File: config.mk
export PLATFORM = asap7
export DESIGN_NAME = seq_divider_flat
export DESIGN_NICKNAME = d
export VERILOG_FILES = /design/src/rtl/definitions_pkg.sv /design/src/rtl/seq_divider_if.sv /design/src/rtl/seq_divider_div_step.sv /design/src/rtl/seq_divider.sv /design/src/flat_wrapper.sv
export SDC_FILE = /design/constraint.sdc
export NUM_CORES = 1
export LEC_CHECK = 0
export BUFFER_PORTS_ARGS = -buffer_cell BUFx2_ASAP7_75t_R
export CAP_MARGIN = 40
export CORE_ASPECT_RATIO = 2
export CORE_UTILIZATION = 60
export CORNER = BC
export DETAILED_ROUTE_END_ITERATION = 7
export HOLD_SLACK_MARGIN = 3.0
export PLACE_DENSITY = 0.93
export SETUP_SLACK_MARGIN = 5.0
export SYNTH_ARGS = -nofsm -noshare
export SYNTH_HDL_FRONTEND = slang
export SYNTH_HIERARCHICAL = 1
export SYNTH_MINIMUM_KEEP_SIZE = 0
export SYNTH_SLANG_ARGS = --single-unit
File: constraint.sdc
# times in ps, capacitances in fF
create_clock -name clk -period 370 [get_ports clk]
set_input_delay 74 -clock clk [delete_from_list [all_inputs] [get_ports clk]]
set_output_delay 74 -clock clk [all_outputs]
set_load 5 [all_outputs]
File: src/rtl/definitions_pkg.sv
// Shared arithmetic-unit types plus the sequential divider's state encoding,
// iteration count and magnitude helpers.
package definitions_pkg;

    typedef logic signed [7:0]  int8_t;
    typedef logic signed [15:0] int16_t;

    typedef enum logic [1:0] {
        IDLE,
        DIVIDE,
        FIX,
        DONE
    } div_state_t;

    localparam int DIV_ITER = 16;

    // |-32768| comes out as 16'h8000 = 32768, read as unsigned.
    function automatic logic [15:0] abs16(input int16_t v);
        logic [15:0] u;
        u = v;
        return v[15] ? (~u + 16'd1) : u;
    endfunction

    // |-128| comes out as 8'h80 = 128, read as unsigned.
    function automatic logic [7:0] abs8(input int8_t v);
        logic [7:0] u;
        u = v;
        return v[7] ? (~u + 8'd1) : u;
    endfunction

endpackage

File: src/rtl/seq_divider_if.sv
// Start/operand/result bundle of the sequential divider.
interface seq_divider_if;
    import definitions_pkg::*;

    logic   i_start;
    int16_t i_dvd;
    int8_t  i_dvs;
    logic   o_busy;
    logic   o_done;
    int8_t  o_quot;
    int8_t  o_rem;
    logic   o_ovf;
    logic   o_dz;

    modport master (
        output i_start, i_dvd, i_dvs,
        input  o_busy, o_done, o_quot, o_rem, o_ovf, o_dz
    );

    modport slave (
        input  i_start, i_dvd, i_dvs,
        output o_busy, o_done, o_quot, o_rem, o_ovf, o_dz
    );

endinterface

File: src/rtl/seq_divider_div_step.sv
// One radix-2 restoring iteration on magnitudes: shift {rem, q} left,
// trial-subtract the divisor, keep the difference when it is non-negative.
module div_step (
    input  logic [8:0]  rem,
    input  logic [15:0] q,
    input  logic [8:0]  dvs,
    output logic [8:0]  rem_next,
    output logic [15:0] q_next
);
    logic [9:0]  rem_sh;
    logic [9:0]  trial;
    logic [15:0] q_sh;

    // One extra bit so the borrow is a clean sign even for the widest remainder.
    assign rem_sh = {rem, q[15]};
    assign trial  = rem_sh - {1'b0, dvs};

    assign q_sh[0] = 1'b0;
    generate
        for (genvar gi = 1; gi < 16; gi++) begin : g_qshift
            assign q_sh[gi] = q[gi-1];
        end
    endgenerate

    always_comb begin
        rem_next = rem_sh[8:0];
        q_next   = q_sh;
        if (!trial[9]) begin
            rem_next = trial[8:0];
            q_next   = {q_sh[15:1], 1'b1};
        end
    end

endmodule

File: src/rtl/seq_divider.sv
// Sequential signed divider, int16 / int8 -> int8 quotient and remainder,
// one quotient bit per clock, followed by a sign/overflow fix-up cycle.
module seq_divider
    import definitions_pkg::*;
(
    input  logic          clk,
    input  logic          rst,
    seq_divider_if.slave  bus
);
    div_state_t  state_reg, state_next;
    logic [3:0]  cnt_reg, cnt_next;
    logic [15:0] q_reg, q_next;
    logic [8:0]  prem_reg, prem_next;
    logic [8:0]  dvs_reg, dvs_next;
    logic        qsign_reg, qsign_next;
    logic        rsign_reg, rsign_next;
    int8_t       quot_reg, quot_next;
    int8_t       rem_reg, rem_next;
    logic        ovf_reg, ovf_next;
    logic        dz_reg, dz_next;

    logic [8:0]  step_rem;
    logic [15:0] step_q;
    logic        ovf_cond;

    div_step u_step (
        .rem      (prem_reg),
        .q        (q_reg),
        .dvs      (dvs_reg),
        .rem_next (step_rem),
        .q_next   (step_q)
    );

    // -128 is the one magnitude above 127 that still fits.
    assign ovf_cond = (q_reg > 16'd127) && !((q_reg == 16'd128) && qsign_reg);

    always_ff @(posedge clk) begin
        if (rst) begin
            state_reg <= IDLE;
            cnt_reg   <= '0;
            q_reg     <= '0;
            prem_reg  <= '0;
            dvs_reg   <= '0;
            qsign_reg <= 1'b0;
            rsign_reg <= 1'b0;
            quot_reg  <= '0;
            rem_reg   <= '0;
            ovf_reg   <= 1'b0;
            dz_reg    <= 1'b0;
        end else begin
            state_reg <= state_next;
            cnt_reg   <= cnt_next;
            q_reg     <= q_next;
            prem_reg  <= prem_next;
            dvs_reg   <= dvs_next;
            qsign_reg <= qsign_next;
            rsign_reg <= rsign_next;
            quot_reg  <= quot_next;
            rem_reg   <= rem_next;
            ovf_reg   <= ovf_next;
            dz_reg    <= dz_next;
        end
    end

    always_comb begin
        state_next = state_reg;
        cnt_next   = cnt_reg;
        q_next     = q_reg;
        prem_next  = prem_reg;
        dvs_next   = dvs_reg;
        qsign_next = qsign_reg;
        rsign_next = rsign_reg;
        quot_next  = quot_reg;
        rem_next   = rem_reg;
        ovf_next   = ovf_reg;
        dz_next    = dz_reg;

        case (state_reg)
            IDLE: begin
                if (bus.i_start) begin
                    if (bus.i_dvs == 8'sd0) begin
                        dz_next    = 1'b1;
                        ovf_next   = 1'b0;
                        quot_next  = '0;
                        rem_next   = '0;
                        state_next = DONE;
                    end else begin
                        q_next     = abs16(bus.i_dvd);
                        dvs_next   = {1'b0, abs8(bus.i_dvs)};
                        prem_next  = '0;
                        qsign_next = bus.i_dvd[15] ^ bus.i_dvs[7];
                        rsign_next = bus.i_dvd[15];
                        ovf_next   = 1'b0;
                        dz_next    = 1'b0;
                        cnt_next   = '0;
                        state_next = DIVIDE;
                    end
                end
            end

            DIVIDE: begin
                prem_next = step_rem;
                q_next    = step_q;
                cnt_next  = cnt_reg + 4'd1;
                if (cnt_reg == 4'(DIV_ITER - 1)) begin
                    state_next = FIX;
                end
            end

            FIX: begin
                if (ovf_cond) begin
                    ovf_next  = 1'b1;
                    quot_next = '0;
                    rem_next  = '0;
                end else begin
                    quot_next = qsign_reg ? (8'd0 - q_reg[7:0])    : q_reg[7:0];
                    rem_next  = rsign_reg ? (8'd0 - prem_reg[7:0]) : prem_reg[7:0];
                end
                state_next = DONE;
            end

            DONE: begin
                state_next = IDLE;
            end

            default: begin
                state_next = IDLE;
            end
        endcase
    end

    assign bus.o_busy = (state_reg == DIVIDE) || (state_reg == FIX);
    assign bus.o_done = (state_reg == DONE);
    assign bus.o_quot = quot_reg;
    assign bus.o_rem  = rem_reg;
    assign bus.o_ovf  = ovf_reg;
    assign bus.o_dz   = dz_reg;

endmodule

File: src/flat_wrapper.sv
// flat-port wrapper written by rule: the top's interface ports become plain ports
module seq_divider_flat import definitions_pkg::*;
  (clk, rst, bus_i_start, bus_i_dvd, bus_i_dvs, bus_o_busy, bus_o_done, bus_o_quot, bus_o_rem, bus_o_ovf, bus_o_dz);
  seq_divider_if bus_i ();
  input  logic clk;
  input  logic rst;
  input wire logic [$bits(bus_i.i_start)-1:0] bus_i_start;
  input wire logic [$bits(bus_i.i_dvd)-1:0] bus_i_dvd;
  input wire logic [$bits(bus_i.i_dvs)-1:0] bus_i_dvs;
  output wire logic [$bits(bus_i.o_busy)-1:0] bus_o_busy;
  output wire logic [$bits(bus_i.o_done)-1:0] bus_o_done;
  output wire logic [$bits(bus_i.o_quot)-1:0] bus_o_quot;
  output wire logic [$bits(bus_i.o_rem)-1:0] bus_o_rem;
  output wire logic [$bits(bus_i.o_ovf)-1:0] bus_o_ovf;
  output wire logic [$bits(bus_i.o_dz)-1:0] bus_o_dz;
  assign bus_i.i_start = bus_i_start;
  assign bus_i.i_dvd = bus_i_dvd;
  assign bus_i.i_dvs = bus_i_dvs;
  assign bus_o_busy = bus_i.o_busy;
  assign bus_o_done = bus_i.o_done;
  assign bus_o_quot = bus_i.o_quot;
  assign bus_o_rem = bus_i.o_rem;
  assign bus_o_ovf = bus_i.o_ovf;
  assign bus_o_dz = bus_i.o_dz;
  seq_divider u_core (.clk(clk), .rst(rst), .bus(bus_i));
endmodule
==> run_results.csv <==
group,metric,value,unit
die,die_h,16.3,um
placement,finalWeightedCongestion,0.554,
power_and_ir_drop,p_int,0.000520,W
synth,seq_area_frac_synth,27.9,%
global_routing,grt_pass1_vias,4284,
detailed_routing,wl_m4,64,um
die,die_w,9.17,um
power_and_ir_drop,total_power,0.000764,W
placement,dp.cells,632,
synth,ys_ff_latch,59,
global_routing,grt_pass1_wl,1850,um
min_path,hold_class,"flip-flop to flip-flop",
placement,dpl_worst_slack,58.6,ps
setup_path,timing.rr.start,"u_core/prem_reg[2]",
synth,yosys_most_used_dff,"DFFHQNx1",
detailed_routing,drc,0,
placement,portBuffers,46,
synth,synth_common_cells,"INVx1 (82), DFFHQNx1 (59), AND2x2 (43)",
clock_tree,clockRootBuffer,"BUFx4",
final_layout,nets,567,
timing,skew,2.52,ps
power_and_ir_drop,seq_power_share,38.0,%
timing,worst_slack,56.4,ps
setup_path,crit_path_start_kind,"flip-flop",
synth,synth_area_leaders,"DFFHQNx1 (28%), XNOR2x2 (9.9%), AND2x2 (6.1%)",
timing,rsz0062_at_grt,"false",
die,io_pins,47,
final_layout,drive_gt1_share,42.6,%
setup_path,crit_path_start,"u_core/prem_reg[2]",
synth,yosys.area.top_type,"DFFHQNx1",
final_layout,syn2layout_area_growth,9.21,%
timing,fmax,3.19,GHz
clock_tree,cts_tree,"built",
setup_path,end_kind,"flip-flop",
detailed_routing,vias_per_cell,6.69,
power_and_ir_drop,comb_power_share,35.9,%
timing,setup_violations,0,
final_layout,fin_util,67.4,%
detailed_routing,routed-wl-m3,708,um
timing,finalCritPeriodShare,84.8,%
setup_path,critPathArrivalTime,357,ps
power_and_ir_drop,power_switching,0.000244,W
job,drv_cap,0,
final_layout,finalNonFillerCells,648,
synth,syn_inst,514,
die,core,100,sq um
timing,fin_tns_setup,0,ps
synth,yosysMostFrequentCell,"INVx1",
power_and_ir_drop,p_per_area,11300,nW/um^2
power_and_ir_drop,ir_worst_vdd,2.61,mV
clock_tree,cts_resized,0,
die,initial_core_util,61.7,%
detailed_routing,dr.pass1.iters,4,
placement,dp_hpwl,894,um
clock_tree,cts_buffer_depth,2,
detailed_routing,wl_per_cell,1.75,um
detailed_routing,wl_m2,326,um
global_routing,grt.total_usage,9.47,%
clock_tree,cts_buffers,9,
synth,synth_top_area_share,27.9,%
synth,synthDistinctLibCells,33,
power_and_ir_drop,leakagePower,43.8,nW
synth,synth_area,61.7,sq um
clock_tree,clk_latency,46,ps
power_and_ir_drop,switching_share,31.9,%
detailed_routing,drt-initial-drc-count,56,
detailed_routing,drt_wl_total,1140,um
timing,finalHoldViolCount,0,
detailed_routing,num_vias,4332,
detailed_routing,drtAntennaViolNets,0,
synth,avgSynthCellArea,0.120,sq um
timing,drv_slew,0,
final_layout,largest_register_ffs,16,
global_routing,grt_max_degree,28,
timing,slew_headroom,56.8,%
setup_path,worstPathRequired,413,ps
global_routing,grt_overflow,0,
synth,synth-warning-count,34,
clock_tree,htreeDepth,3,
final_layout,n_fill_cell,496,
clock_tree,cts.sinks,59,
die,std_cell_rows,52,
clock_tree,cts.clk_slew.worst_paths,15,ps
setup_path,cp_max_fo,11,
synth,async_flop_share,0,%
final_layout,n_antenna_cell,0,
timing,worst_slew_pin_slew,138,ps
min_path,min_from,"u_core/bus.o_rem[6]",
outcome,status,"complete, no violations",
die,dieArea,150,sq um
clock_tree,cts_setup_buffers,0,
timing,period_minus_slack,314,ps
power_and_ir_drop,clkPwrFrac,26.1,%
setup_path,critPathKind,"flip-flop to flip-flop",
clock_tree,hold_buffers,0,
cell usage in the layout, fill, tap and decap left out:
master     n
OR2x2      6
AO32x1    13
AND2x2    43
AO221x1    1
NOR3x1     2
XNOR2x1    4
BUFx4f     1
TIELOx1    3
INVx3      3
BUFx2     47
DFFHQNx1  59
BUFx3      8
BUFx12     2
AND2x4     1
OAI22x1   14
INVx1     82
FAx1       1
MAJx2      9
XNOR2x2   38
AND4x1     8
BUFx4      9
OR5x1      4
INVx2      1
OA31x2     6
AO33x2     1
AOI21x1    7
OR4x1      7
NAND2x1   23
NOR2x1    19
AND3x1    11
OA211x2   27
AO21x1    24
OA21x2    25
OAI21x1    9
XOR2x2     5
OR3x1     15
AOI211x1   6
through the flow:
stage / cell area [sq um] / hold WS, ps
6_report: 67.4 / 43.7
5_1_grt: 67.4 / 44.0
4_1_cts: 67.4 / 43.8
3_5_place_dp: 65.6 / 43.4
3_3_place_gp: 65.6 / 42.8
2_1_floorplan: 61.8 / 41.4
power by group through the flow:
stage	Clock (W)	Combinational [W]	Sequential, W
3_5_place_dp	0	0.000271	0.000298
3_3_place_gp	0	0.000267	0.000298
2_1_floorplan	0	0.000260	0.000291
4_1_cts	0.000200	0.000273	0.000290
5_1_grt	0.000208	0.000283	0.000291
6_report	0.000200	0.000274	0.000290
path summary, 6_finish.rpt:
path                          to  slack (ps)  cells past startpoint
max           u_core/prem_reg[3]          56                     11
min          u_core/bus.o_rem[6]          44                      2
max reg2reg   u_core/prem_reg[3]          56                     11
min reg2reg  u_core/bus.o_rem[6]          44                      2
per-layer routing:
metal | vias to the layer above | track usage [%] | part of all wire [%]
M1 | 1752 | - | -
M2 | 2325 | 14.5 | 29
M3 | 218 | 25.0 | 62
M4 | 37 | 2.14 | 5.6
M5 | 0 | 3.38 | 3.3
M6 | 0 | 0 | 0
M7 | - | 0 | 0
worst max-delay path, stage by stage (launching register included):
cell	delay [ps]
DFFHQNx1	52
INVx1	25
XNOR2x1	19
OA211x2	26
OA31x2	20
OA211x2	25
OA31x2	19
XNOR2x1	34
OR2x2	27
XNOR2x2	24
AO32x1	22
AND2x2	14
logic make-up (layout without fill, tap and decap cells):
group	count (synthesis)	after routing	share of synthesized area, %
flops	59	59	27.9
xor+xnor	47	47	12.3
other cells	1	3	0.0709
buf+inv	125	153	11.2
simple gates	139	139	20.6
compound gates	133	133	25.7
fa+ha+maj	10	10	2.24
layout make-up:
class                   instances  area [sq um]  area share (%)
flip-flops and latches         59          17.2            25.5
inverters                      83          3.65            5.41
repair buffers                 54          4.05            6.01
tie cells                       3         0.131           0.195
clock inverters                 3         0.219           0.324
clock buffers                  13          1.57            2.34
well taps                     104          3.03            4.50
multi-input cells             329          37.6            55.7
Power figures use the tool's default switching activity.
